### config.mk
export PLATFORM = asap7
export DESIGN_NAME = mig_init_sequencer
export DESIGN_NICKNAME = d
export VERILOG_FILES = /design/src/rtl/mig_seq_pkg.sv /design/src/rtl/sync_2ff.sv /design/src/rtl/mig_init_sequencer.sv
export SDC_FILE = /design/constraint.sdc
export NUM_CORES = 1
export LEC_CHECK = 0
export BUFFER_PORTS_ARGS = -buffer_cell BUFx2_ASAP7_75t_R
export CAP_MARGIN = 20
export CORE_AREA = 1.2 1.2 11.9 12.1
export CORNER = TC
export CTS_BUF_LIST = BUFx8_ASAP7_75t_R
export CTS_CLUSTER_SIZE = 8
export DETAILED_ROUTE_END_ITERATION = 6
export DIE_AREA = 0 0 13.1 13.3
export PLACE_DENSITY_LB_ADDON = 0.15
export RECOVER_POWER = 25
export SLEW_MARGIN = 20
export SYNTH_ARGS = -nofsm -noshare
export SYNTH_HDL_FRONTEND = slang
export SYNTH_HIERARCHICAL = 1
export SYNTH_MINIMUM_KEEP_SIZE = 0
export SYNTH_SLANG_ARGS = --single-unit
### constraint.sdc
# times in ps, capacitances in fF
create_clock -name i_Clock -period 610 [get_ports i_Clock]
set_clock_uncertainty 15 [all_clocks]
set_input_delay 61 -clock i_Clock [delete_from_list [all_inputs] [get_ports i_Clock]]
set_output_delay 61 -clock i_Clock [all_outputs]
set_load 5 [all_outputs]
### src/rtl/mig_seq_pkg.sv
// Shared definitions for the MIG power-up / recovery sequencer:
// state encoding (also the o_State debug value) and retry counter width.
package mig_seq_pkg;

    localparam logic [2:0] ST_WAIT_LOCK  = 3'd0;
    localparam logic [2:0] ST_HOLD_RESET = 3'd1;
    localparam logic [2:0] ST_WAIT_CALIB = 3'd2;
    localparam logic [2:0] ST_RUNNING    = 3'd3;
    localparam logic [2:0] ST_FAULT      = 3'd4;

    localparam int RETRY_W = 2;

endpackage

### src/rtl/sync_2ff.sv
// Parameterized-width two-flop synchronizer for asynchronous single-bit
// level signals; each bit is synchronized independently.
module sync_2ff #(
    parameter int WIDTH = 1
) (
    input  logic             clk_i,
    input  logic             rst_i,
    input  logic [WIDTH-1:0] d_i,
    output logic [WIDTH-1:0] q_o
);

    logic [WIDTH-1:0] meta_q;
    logic [WIDTH-1:0] sync_q;

    // Two-stage capture; the first stage may go metastable and is never used directly.
    always_ff @(posedge clk_i) begin
        if (rst_i) begin
            meta_q <= {WIDTH{1'b0}};
            sync_q <= {WIDTH{1'b0}};
        end else begin
            meta_q <= d_i;
            sync_q <= meta_q;
        end
    end

    assign q_o = sync_q;

endmodule

### src/rtl/mig_init_sequencer.sv
// Power-up and recovery sequencer for the DDR MIG: lock filter, reset hold,
// calibration wait with bounded retries. Optional MIG_LOCK_LOSS_RECOVERY_EN.
module mig_init_sequencer
    import mig_seq_pkg::*;
#(
    parameter int unsigned COUNTER_WIDTH        = 24,
    parameter int unsigned LOCK_FILTER_CYCLES   = 256,
    parameter int unsigned HOLD_CYCLES          = 40000,
    parameter int unsigned CALIB_TIMEOUT_CYCLES = 4000000,
    parameter int unsigned MAX_RETRIES          = 3
) (
    input  logic               i_Clock,
    input  logic               i_Reset,
    input  logic               i_Pll_Locked,
    input  logic               i_Init_Calib_Complete,
    output logic               o_Mig_Reset,
    output logic               o_System_Ready,
    output logic               o_Fault,
    output logic [RETRY_W-1:0] o_Retry_Count,
    output logic [2:0]         o_State
);

    localparam longint unsigned CNT_LIMIT = 64'd1 << COUNTER_WIDTH;

    if ((LOCK_FILTER_CYCLES == 32'd0) || (64'(LOCK_FILTER_CYCLES) >= CNT_LIMIT)) begin : g_bad_lock
        $error("LOCK_FILTER_CYCLES must be nonzero and fit in COUNTER_WIDTH");
    end
    if ((HOLD_CYCLES == 32'd0) || (64'(HOLD_CYCLES) >= CNT_LIMIT)) begin : g_bad_hold
        $error("HOLD_CYCLES must be nonzero and fit in COUNTER_WIDTH");
    end
    if ((CALIB_TIMEOUT_CYCLES == 32'd0) || (64'(CALIB_TIMEOUT_CYCLES) >= CNT_LIMIT)) begin : g_bad_calib
        $error("CALIB_TIMEOUT_CYCLES must be nonzero and fit in COUNTER_WIDTH");
    end
    if (MAX_RETRIES >= (32'd1 << RETRY_W)) begin : g_bad_retry
        $error("MAX_RETRIES must fit in the retry counter");
    end

    localparam logic [COUNTER_WIDTH-1:0] CNT_ZERO   = {COUNTER_WIDTH{1'b0}};
    localparam logic [COUNTER_WIDTH-1:0] CNT_ONE    = COUNTER_WIDTH'(32'd1);
    localparam logic [COUNTER_WIDTH-1:0] LOCK_LAST  = COUNTER_WIDTH'(LOCK_FILTER_CYCLES - 32'd1);
    localparam logic [COUNTER_WIDTH-1:0] HOLD_LAST  = COUNTER_WIDTH'(HOLD_CYCLES - 32'd1);
    localparam logic [COUNTER_WIDTH-1:0] CALIB_LAST = COUNTER_WIDTH'(CALIB_TIMEOUT_CYCLES - 32'd1);
    localparam logic [RETRY_W-1:0]       RETRY_MAX  = RETRY_W'(MAX_RETRIES);
    localparam logic [RETRY_W-1:0]       RETRY_ONE  = RETRY_W'(32'd1);

    logic [1:0]               sync_s;
    logic                     lock_s;
    logic                     calib_s;
    logic                     timeout_s;

    logic [2:0]               state_q;
    logic [2:0]               state_d;
    logic [COUNTER_WIDTH-1:0] cnt_q;
    logic [COUNTER_WIDTH-1:0] cnt_d;
    logic [RETRY_W-1:0]       retry_q;
    logic [RETRY_W-1:0]       retry_d;
    logic                     mig_rst_q;
    logic                     ready_q;
    logic                     fault_q;

    sync_2ff #(
        .WIDTH (2)
    ) u_sync (
        .clk_i (i_Clock),
        .rst_i (i_Reset),
        .d_i   ({i_Init_Calib_Complete, i_Pll_Locked}),
        .q_o   (sync_s)
    );

    assign lock_s  = sync_s[0];
    assign calib_s = sync_s[1];

    // Next-state, shared counter and retry bookkeeping.
    always_comb begin
        state_d   = state_q;
        cnt_d     = cnt_q;
        retry_d   = retry_q;
        timeout_s = 1'b0;

        case (state_q)
            ST_WAIT_LOCK: begin
                if (lock_s) begin
                    if (cnt_q == LOCK_LAST) begin
                        state_d = ST_HOLD_RESET;
                        cnt_d   = CNT_ZERO;
                    end else begin
                        cnt_d = cnt_q + CNT_ONE;
                    end
                end else begin
                    cnt_d = CNT_ZERO;
                end
            end
            ST_HOLD_RESET: begin
                if (!lock_s) begin
                    state_d = ST_WAIT_LOCK;
                    cnt_d   = CNT_ZERO;
                end else if (cnt_q == HOLD_LAST) begin
                    state_d = ST_WAIT_CALIB;
                    cnt_d   = CNT_ZERO;
                end else begin
                    cnt_d = cnt_q + CNT_ONE;
                end
            end
            ST_WAIT_CALIB: begin
                // Lock loss beats calibration, which beats timeout.
                if (!lock_s) begin
                    state_d = ST_WAIT_LOCK;
                    cnt_d   = CNT_ZERO;
                end else if (calib_s) begin
                    state_d = ST_RUNNING;
                    cnt_d   = CNT_ZERO;
                end else if (cnt_q == CALIB_LAST) begin
                    timeout_s = 1'b1;
                end else begin
                    cnt_d = cnt_q + CNT_ONE;
                end
            end
            ST_RUNNING: begin
`ifdef MIG_LOCK_LOSS_RECOVERY_EN
                if (!lock_s) begin
                    state_d = ST_WAIT_LOCK;
                    cnt_d   = CNT_ZERO;
                end else if (!calib_s) begin
                    timeout_s = 1'b1;
                end else begin
                    state_d = ST_RUNNING;
                end
`else
                if (!calib_s) begin
                    timeout_s = 1'b1;
                end else begin
                    state_d = ST_RUNNING;
                end
`endif
            end
            ST_FAULT: begin
                state_d = ST_FAULT;
            end
            default: begin
                state_d = ST_WAIT_LOCK;
                cnt_d   = CNT_ZERO;
            end
        endcase

        // A calibration loss in RUNNING is handled exactly like a timeout.
        if (timeout_s) begin
            cnt_d = CNT_ZERO;
            if (retry_q == RETRY_MAX) begin
                state_d = ST_FAULT;
            end else begin
                retry_d = retry_q + RETRY_ONE;
                state_d = ST_HOLD_RESET;
            end
        end else begin
            retry_d = retry_q;
        end
    end

    // State, counter and outputs; outputs are decoded from the next state so they track o_State.
    always_ff @(posedge i_Clock) begin
        if (i_Reset) begin
            state_q   <= ST_WAIT_LOCK;
            cnt_q     <= CNT_ZERO;
            retry_q   <= {RETRY_W{1'b0}};
            mig_rst_q <= 1'b0;
            ready_q   <= 1'b0;
            fault_q   <= 1'b0;
        end else begin
            state_q   <= state_d;
            cnt_q     <= cnt_d;
            retry_q   <= retry_d;
            mig_rst_q <= (state_d == ST_WAIT_CALIB) || (state_d == ST_RUNNING);
            ready_q   <= (state_d == ST_RUNNING);
            fault_q   <= (state_d == ST_FAULT);
        end
    end

    assign o_Mig_Reset    = mig_rst_q;
    assign o_System_Ready = ready_q;
    assign o_Fault        = fault_q;
    assign o_Retry_Count  = retry_q;
    assign o_State        = state_q;

endmodule

Word-level counts from Yosys, hierarchy flattened
Cells that the tools add are included.

Equal/unequal tests: 12. Reductions and logical operators: 6. Add/sub/neg operators: 2. Bitwise operators: 2. Mux-type cells: 22.

Operator list (number): $mux 24 (7); $pmux 24 s4 (1); $add 24x1->24 const B (1); $eq 24x16->1 const B (1); $eq 24x22->1 const B (1); $eq 24x8->1 const B (1); $mux 3 (8); $pmux 3 s5 (1); $eq 3x2->1 const B (4); $eq 3x3->1 const B (2); $mux 1 (4); $ne 4x3->1 const B (1); $reduce_and 2->1 (2); $reduce_or 2->1 (2); $eq 3x1->1 const B (1); $logic_not 3->1 (1); $add 2x1->2 const B (1); $eq 2x2->1 const B (1); $not 1->1 (2); $pmux 1 s2 (1); $logic_or 1x1->1 (1).

Logic and storage cells: 52. Register bits: 36. Input port bits: 4. Output and inout port bits: 8.

Depth between registers and ports, before layout
Gate-level depths: netlist (run 1).

Depth in word-level cells: 8. Depth in mapped cells: 9. Gate-level depth less buffers: 7.

Cells and area by module
Netlist (run 1), hierarchy kept.

Modules (own cells, without submodules): mig_init_sequencer (times used 1, area each 26.025 um^2, cells an instance 198, sequential area each 8.748 um^2); sync_2ff (times used 1, area each 1.779 um^2, cells an instance 11, sequential area each 1.166 um^2).

Worst setup path after synthesis (run 1)
Ideal clock, no wire load.

Path type: register to register. Start: register cnt_q[0]. End: register cnt_q[20]. Data required time: 574.9 ps. Path buffers: 1. Library setup time: 20.1 ps. Data arrival time: 317.6 ps. Stages on the path, launching flop included: 8. Path slack: 257.3 ps. Clock period less this slack: 352.7 ps. Cell sequence: DFFHQNx1 OR4x1 OR4x1 BUFx6f OR3x2 OR4x1 XOR2x2 AND3x2.

Word-level cells in the longest chain between the ends: 6. Elaborated cells between the ends (all ways): 19. Those cells by class: add/sub (1); eq/ne (4); mux (12); reduce/logical (2).

Ends and longest elaborated chain: start, declared (line mig_init_sequencer.sv:53) `logic [COUNTER_WIDTH-1:0] cnt_q;`; start signal, assigned (line mig_init_sequencer.sv:170) `cnt_q <= cnt_d;`; parallel branches: the longest is 6 deep, another holds $add 24x1->24.

Parallel ways; which one is timed is not known. The select of a mux whose other input is x is not followed. A chain may end at the register's enable or synchronous reset.

Worst setup path after layout (run 1)
Start: register state_q[1], in the netlist o_State[1]. End: register cnt_q[15].

Word-level cells in the longest chain between the ends: 4. Elaborated cells between the ends (all ways): 12. Those cells by class: eq/ne (5); mux (2); bitwise (1); reduce/logical (4).

Ends and longest elaborated chain: start, declared (line mig_init_sequencer.sv:51) `logic [2:0] state_q;`; start signal, assigned (line mig_init_sequencer.sv:169) `state_q <= state_d;`; parallel branches: the longest is 4 deep, another holds $pmux 24 s4.

Parallel ways; which one is timed is not known.

==> impl_metrics.py, run 1 <==
metrics = {
    "grt": {
        "grt_pass1_vias": 1701,
        "grt_pass1_wl_um": 834,
        "grt_max_degree": 25,
        "track_usage": 0.0374,
        "overflow": 0,
    },
    "timing": {
        "min_period_ps": 389,
        "slew_viol_final": 0,
        "slew_headroom": 0.671,
        "setup_ws_ps": 221,
        "tns_ps": 0,
        "rsz0062_at_grt": "false",
        "setup_viol": 0,
        "tightest_slew_ps": 105,
        "final_hold_viol_count": 0,
        "fmax_ghz": 2.57,
        "fin_crit_sh": 0.638,
    },
    "power": {
        "sw_frac_of_total": 0.202,
        "power_uw": 128,
        "clockPowerShare": 0.448,
        "seqPwrFrac": 0.523,
        "ir_drop_mv": 1.20,
        "p_per_area_nw_per_um2": 4190,
        "p_int_uw": 102,
        "p_leak_nw": 28.2,
        "combinationalPowerShare": 0.029,
        "p_sw_uw": 25.8,
    },
    "critical_path": {
        "worstSetupPathType": "flop to flop",
        "r2r-end": "cnt_q[15]",
        "required_ps": 630,
        "critPathCaptureType": "flop",
        "path_max_fanout": 24,
        "crit_path_start_kind": "flop",
        "crit_arrival_ps": 410,
        "r2r-start": "o_State[1]",
        "r2r_cells": 6,
        "rrSetupSlack_ps": 221,
    },
    "routing": {
        "dr.pass1.iters": 2,
        "drtIter0Drc": 45,
        "ant_nets": 0,
        "viasPerCell": 6.27,
        "dr_wl_m4_um": 16,
        "route.detailed.drc": 0,
        "routed_wl_um": 509,
        "routedLengthm2_um": 238,
        "m3_length_um": 237,
        "vias": 1830,
        "wl_per_cell_um": 1.74,
    },
    "logic_synthesis": {
        "synth_top_area_share": 0.357,
        "synth_cell_types": 35,
        "syn-cell-area_sq_um": 27.8,
        "synth_comb_area_leader": "simple AND/OR/NAND/NOR gates",
        "synthesis.nets": 213,
        "synth_compound_area_frac": 0.114,
        "synth_ff_type": "DFFHQNx1",
        "synth_commonest_cells": "DFFHQNx1 (34), INVx1 (16), OR3x1 (15)",
        "async_reset_ff_frac": 0,
        "synth_area_leaders": "DFFHQNx1 (36%), XOR2x2 (5.2%), AND3x2 (4.8%)",
        "synth-adder-area-share": 0,
        "synth_top_area_cell": "DFFHQNx1",
        "synth_xor_area_frac": 0.0692,
        "synth_most_common_cell": "DFFHQNx1",
        "synth_simple_gate_area_share": 0.373,
        "avgSynthCellArea_sq_um": 0.133,
        "yosysSeqAreaShare": 0.357,
        "synthCells": 209,
        "ys_ff_latch": 34,
        "ys_warn_count": 33,
    },
    "clocking": {
        "htreeDepth": 2,
        "tritoncts": "built",
        "clockRootBuffer": "BUFx8",
        "hold_buffers": 0,
        "cts.path.max_buffers": 2,
        "clk_latency_ps": 47,
        "cts-buffers-inserted": 5,
        "clock_sinks": 34,
        "clk_pin_slew_ps": 15,
        "postCtsSetupBuffers": 0,
        "ctsResizeCount": 0,
    },
    "place": {
        "port_buffers": 11,
        "dp_hpwl_um": 382,
        "placedCellCount": 284,
        "dp_slack_ps": 218,
        "place.gp.congestion": 0.557,
    },
    "status": {
        "status": "complete, no violations",
    },
    "floorplan": {
        "die-area_sq_um": 174,
        "num_io_pins": 12,
        "rows": 39,
        "die_x_um": 13.1,
        "die_h_um": 13.3,
        "core_area_sq_um": 112,
        "initial_core_util": 0.248,
    },
    "finish": {
        "final_nets": 217,
        "utilization": 0.272,
        "diodes": 0,
        "drive_gt1_frac": 0.355,
        "stdcell_count": 292,
        "syn_to_final_growth_pct": 9.54,
    },
    "min_path": {
        "whs_path_depth": 2,
        "min-delay-start": "i_Init_Calib_Complete",
        "holdCritPathClass": "input pin to flop",
        "whs_endpoint": "u_sync/meta_q[1]",
    },
    "flow_run": {
        "cap_viol_max_count": 0,
    },
}
critical path, cell delays in order (launching register included):
cell      delay, ps
DFFHQNx1         80
INVx2            24
OR3x1            47
NAND2x1          60
AO21x1           52
OR3x4            53
AND4x2           42
power by group through the flow:
| stage | combinational, mW | clock (mW) | sequential [mW] |
|---|---|---|---|
| finish | 0.00368 | 0.0572 | 0.0669 |
| global placement | 0.00379 | 0 | 0.0689 |
| global route | 0.00389 | 0.0602 | 0.0668 |
| floorplan | 0.00354 | 0 | 0.0689 |
| CTS | 0.00372 | 0.0584 | 0.0669 |
| detailed placement | 0.00372 | 0 | 0.0689 |
registers in the layout (all words and copies together) (netlist names):
register	flops
cnt_q	24
o_Retry_Count	2
o_State	3
o_System_Ready	1
u_sync/meta_q	2
u_sync/q_o	2
logic make-up after synthesis:
kind of cell / Yosys count
AOI/OAI and AO/OA: 29
xor gates and xnor gates: 12
buffers and inverters: 33
DFF: 34
and+or+nand+nor: 101
through the flow:
step / hold slack (ps) / area [sq um]
after floorplan: 32.7 / 27.8
after global placement: 34.1 / 29.3
after detailed placement: 34.5 / 29.3
after CTS: 16.0 / 30.5
after global routing: 15.6 / 30.5
final: 16.8 / 30.5
per-layer routing:
layer,up-vias,track usage,share of wire
M1,746,-,-
M2,1009,0.0928,0.47
M3,59,0.0673,0.47
M4,16,0.00860,0.031
M5,0,0.0148,0.031
M6,0,0,0
M7,-,0,0
final cells by class:
class | instances | area [sq um]
Multi-Input combinational cell | 142 | 15.5
Clock buffer | 6 | 1.05
Clock inverter | 2 | 0.102
Sequential cell | 34 | 9.91
Tap cell | 78 | 2.27
Fill cell | 516 | 81.6
Timing Repair Buffer | 11 | 0.802
Inverter | 19 | 0.846
cells in the final DEF (no fill, tap or decap):
master    netlist  final
BUFx8           0      6
AOI22x1         1      1
NAND3x1         2      2
NOR2x1          5      5
OR3x2           2      2
AND4x1          9      9
OR4x2           1      1
OA21x2          8      8
OR3x1          15     15
OR3x4           1      1
INVx2           3      2
OR2x4           1      1
AO21x1          6      6
NOR3x1          4      4
INVx1          16     19
OR5x1           3      3
OA211x2         1      1
AND5x1          2      2
AND2x4          2      2
XOR2x2          9      9
OR2x2           7      7
OR4x1          10     10
OAI21x1         9      9
AND3x1          5      5
NAND2x1        10     10
AND3x2         13     13
AND4x2          8      8
BUFx2           4     11
XNOR2x2         3      3
AND2x2          1      1
AOI21x1         3      3
AOI211x1        1      1
DFFHQNx1       34     34
how the worst max path moves through the flow:
stage	start	cells after the start	endpoint
after floorplan	cnt_q[0]	7	cnt_q[20]
after global placement	o_State[1]	6	cnt_q[15]
after detailed placement	o_State[1]	6	cnt_q[15]
after CTS	o_State[1]	6	cnt_q[19]
after global routing	o_State[1]	6	cnt_q[6]
final	o_State[1]	6	cnt_q[15]
Note: power is estimated with default switching activity, not from simulation.
==> run 2: changes to the inputs <==
- clock period: 610 -> 400 ps (I/O delays scaled with it)
==> impl_metrics.py, run 2 (same netlist as run 1, synthesis figures left out) <==
metrics = {
    "routing": {
        "wl_per_cell_um": 1.75,
        "drtIter0Drc": 20,
        "route.detailed.drc": 0,
        "dr.pass1.iters": 4,
        "ant_nets": 0,
        "m3_length_um": 253,
        "routedLengthm2_um": 243,
        "routed_wl_um": 532,
        "viasPerCell": 6.19,
        "dr_wl_m4_um": 19,
        "vias": 1882,
    },
    "floorplan": {
        "die-area_sq_um": 174,
        "initial_core_util": 0.248,
        "core_area_sq_um": 112,
        "die_x_um": 13.1,
        "num_io_pins": 12,
        "die_h_um": 13.3,
        "rows": 39,
    },
    "power": {
        "p_leak_nw": 30.7,
        "ir_drop_mv": 2.40,
        "p_per_area_nw_per_um2": 6670,
        "power_uw": 212,
    },
    "grt": {
        "overflow": 0,
        "grt_max_degree": 25,
        "grt_pass1_wl_um": 855,
        "track_usage": 0.0381,
        "grt_pass1_vias": 1768,
    },
    "finish": {
        "layout_common_cells": "DFFHQNx1 (34), INVx1 (18), OR3x1 (15)",
        "syn_to_final_growth_pct": 14.3,
        "utilization": 0.284,
        "drive_gt1_frac": 0.394,
        "fillers": 530,
        "regMostFlops": "cnt_q",
        "seq_area_sq_um": 9.91,
        "largest_register_ffs": 24,
        "finalInstanceArea_sq_um": 31.8,
        "final_nets": 229,
        "diodes": 0,
        "layout_commonest_cell": "DFFHQNx1",
        "stdcell_count": 304,
        "multi_input_area_sq_um": 15.5,
    },
    "critical_path": {
        "crit_arrival_ps": 387,
        "worstSetupPathType": "flop to flop",
        "path_max_fanout": 24,
        "rrSetupSlack_ps": 41,
        "required_ps": 429,
        "crit_path_start_kind": "flop",
        "critPathCaptureType": "flop",
    },
    "timing": {
        "min_period_ps": 359,
        "tightest_slew_ps": 83.4,
        "setup_ws_ps": 41.2,
        "tns_ps": 0,
        "slew_headroom": 0.739,
        "setup_viol": 0,
        "fmax_ghz": 2.79,
        "rsz0062_at_grt": "false",
        "hold_ws_ps": 12.2,
        "fin_crit_sh": 0.897,
        "slew_viol_final": 0,
        "final_hold_viol_count": 0,
    },
    "clocking": {
        "hold_buffers": 3,
        "clk_latency_ps": 47,
        "clockRootBuffer": "BUFx8",
        "htreeDepth": 2,
        "clock_sinks": 34,
        "tritoncts": "built",
        "postCtsSetupBuffers": 0,
        "cts-buffers-inserted": 5,
        "cts.path.max_buffers": 2,
        "clk_pin_slew_ps": 15,
        "ctsResizeCount": 0,
    },
    "place": {
        "dp_hpwl_um": 399,
        "port_buffers": 11,
        "placed_area_sq_um": 30.2,
        "dp_slack_ps": 45.0,
        "place.gp.congestion": 0.523,
        "placedCellCount": 293,
    },
    "flow_run": {
        "cap_viol_max_count": 0,
    },
    "min_path": {
        "holdCritPathClass": "input pin to flop",
    },
    "status": {
        "status": "complete, no violations",
    },
}
-- run 2: worst paths after layout --
kind / start / to / cells after the start
setup / recovery: cnt_q[0] / cnt_q[22] / 6
hold / removal: i_Reset / o_State[2] / 3
setup reg to reg: cnt_q[0] / cnt_q[22] / 6
hold reg to reg: u_sync/meta_q[1] / u_sync/q_o[1] / 1
-- run 2: cell type report --
class,instances,share of cell area
multi-input combinational,142,0.487
sequential,34,0.312
tap,78,0.0716
timing repair buffer,23,0.0587
clock buffer,8,0.0441
inverter,19,0.0266
-- run 2: critical path: stages, from the launching register on --
cell,delay [ps]
DFFHQNx1,67
OR4x1,50
OR2x2,34
OR4x1,39
AND5x1,29
OR3x4,68
OA211x2,50
-- run 2: report_power, final --
part	switching, mW	total (mW)	leakage, nW	internal (mW)
Clock	0.0359	0.103	1.91	0.0674
Sequential	0.000330	0.102	7.46	0.102
Combinational	0.00372	0.00651	21.3	0.00277
Total	0.0399	0.212	30.7	0.172
-- run 2: layer usage --
layer	up-vias	share of wire	track usage
M2	1047	0.46	0.0916
M7	-	0	0
M1	770	-	-
M5	0	0.030	0.0130
M6	0	0	0
M4	15	0.036	0.00907
M3	50	0.48	0.0724
==> run 3: changes to the inputs <==
- CTS_BUF_LIST: BUFx8_ASAP7_75t_R -> unset
- REMOVE_ABC_BUFFERS: unset -> 1
==> impl_metrics.py, run 3 (same netlist as run 1, synthesis figures left out) <==
metrics = {
    "clocking": {
        "tritoncts": "built",
        "clk_pin_slew_ps": 22,
        "clock_sinks": 34,
        "ctsResizeCount": 0,
        "cts.path.max_buffers": 2,
        "htreeDepth": 2,
        "cts-buffers-inserted": 5,
        "clk_latency_ps": 55,
        "clockRootBuffer": "BUFx4",
    },
    "floorplan": {
        "die_h_um": 13.3,
        "rows": 39,
        "core_area_sq_um": 112,
        "num_io_pins": 12,
        "die_x_um": 13.1,
        "initial_core_util": 0.248,
        "die-area_sq_um": 174,
    },
    "critical_path": {
        "required_ps": 437,
        "critPathCaptureType": "flop",
        "crit_arrival_ps": 393,
        "crit_path_start_kind": "flop",
        "rrSetupSlack_ps": 44,
        "worstSetupPathType": "flop to flop",
        "path_max_fanout": 21,
    },
    "finish": {
        "fillers": 533,
        "regMostFlops": "cnt_q",
        "layout_common_cells": "DFFHQNx1 (34), INVx1 (18), OR3x1 (15)",
        "diodes": 0,
        "largest_register_ffs": 24,
        "finalInstanceArea_sq_um": 31.3,
        "final_nets": 230,
        "syn_to_final_growth_pct": 12.6,
        "layout_commonest_cell": "DFFHQNx1",
        "drive_gt1_frac": 0.396,
    },
    "status": {
        "status": "complete, no violations",
    },
    "routing": {
        "dr.pass1.iters": 3,
        "wl_per_cell_um": 1.74,
        "routedLengthm2_um": 235,
        "routed_wl_um": 531,
        "viasPerCell": 6.00,
        "drtIter0Drc": 68,
        "dr_wl_m4_um": 19,
        "m3_length_um": 259,
        "ant_nets": 0,
        "vias": 1830,
        "route.detailed.drc": 0,
    },
    "timing": {
        "slew_headroom": 0.755,
        "fmax_ghz": 2.81,
        "slew_viol_final": 0,
        "setup_viol": 0,
        "min_period_ps": 356,
        "rsz0062_at_grt": "false",
        "fin_crit_sh": 0.890,
        "final_hold_viol_count": 0,
        "tightest_slew_ps": 78.5,
        "tns_ps": 0,
    },
    "place": {
        "dp_hpwl_um": 394,
        "placed_area_sq_um": 30.3,
        "port_buffers": 11,
        "place.gp.congestion": 0.549,
    },
    "flow_run": {
        "cap_viol_max_count": 0,
    },
    "power": {
        "p_int_uw": 140,
        "combinationalPowerShare": 0.037,
        "seqPwrFrac": 0.563,
        "sw_frac_of_total": 0.220,
        "clockPowerShare": 0.400,
        "ir_drop_mv": 1.50,
        "p_sw_uw": 39.3,
        "p_leak_nw": 29.9,
        "p_per_area_nw_per_um2": 5720,
    },
    "grt": {
        "grt_pass1_wl_um": 874,
        "track_usage": 0.0392,
        "grt_max_degree": 22,
        "overflow": 0,
        "grt_pass1_vias": 1789,
    },
    "min_path": {
        "holdCritPathClass": "input pin to flop",
    },
}
-- run 3: layer usage --
layer  vias up  part of all wire  GRT usage
M6           0                 0          0
M3          38              0.49     0.0757
M2        1006              0.44     0.0901
M5           0             0.030     0.0146
M7           -                 0          0
M4          14             0.036     0.0109
M1         772                 -          -
-- run 3: worst max-delay path, stage by stage, from the launching register on --
cell and delay (ps):
DFFHQNx1 69, OR4x1 49, OR2x2 33, OR4x1 40, AND5x1 29, OR3x4 66, BUFx3 32, AND4x2 17
-- run 3: what timing repair did --
action                     CTS  global route
hold buffers                 3             0
setup endpoints to repair    0             0
setup buffers                0             0
hold endpoints to repair     6             0
-- run 3: final timing paths --
path,depth (start not counted),endpoint,start
max,7,cnt_q[7],cnt_q[0]
max reg2reg,7,cnt_q[7],cnt_q[0]
min,3,o_State[2],i_Reset
min reg2reg,1,u_sync/q_o[0],u_sync/meta_q[0]
-- run 3: stage by stage --
step / instances / power, mW / util / worst slack, ps / hold slack [ps]
2_1_floorplan: 195 / 0.109 / - / 19.2 / 19.7
5_1_grt: 305 / 0.185 / 0.280 / 36.8 / 0.627
3_3_place_gp: 294 / 0.111 / 0.270 / 45.2 / 34.1
3_5_place_dp: 294 / 0.111 / 0.270 / 44.3 / 34.9
6_report: 305 / 0.179 / 0.280 / 44.1 / 2.36
4_1_cts: 305 / 0.181 / 0.280 / 46.4 / 0.950
-- run 3: layout make-up --
type | count | area (sq um) | area share
multi-input cells | 142 | 15.5 | 0.494
flip-flops and latches | 34 | 9.91 | 0.317
clock buffers | 8 | 0.860 | 0.0275
repair buffers | 24 | 1.95 | 0.0624
well taps | 78 | 2.27 | 0.0726
inverters | 19 | 0.846 | 0.0270
-- run 3: power by group through the flow --
stage / clock (mW) / combinational [mW] / sequential [mW]
after global placement: 0 / 0.00632 / 0.105
after floorplan: 0 / 0.00401 / 0.105
after detailed placement: 0 / 0.00629 / 0.105
after CTS: 0.0736 / 0.00675 / 0.101
final: 0.0715 / 0.00662 / 0.101
after global routing: 0.0770 / 0.00706 / 0.101
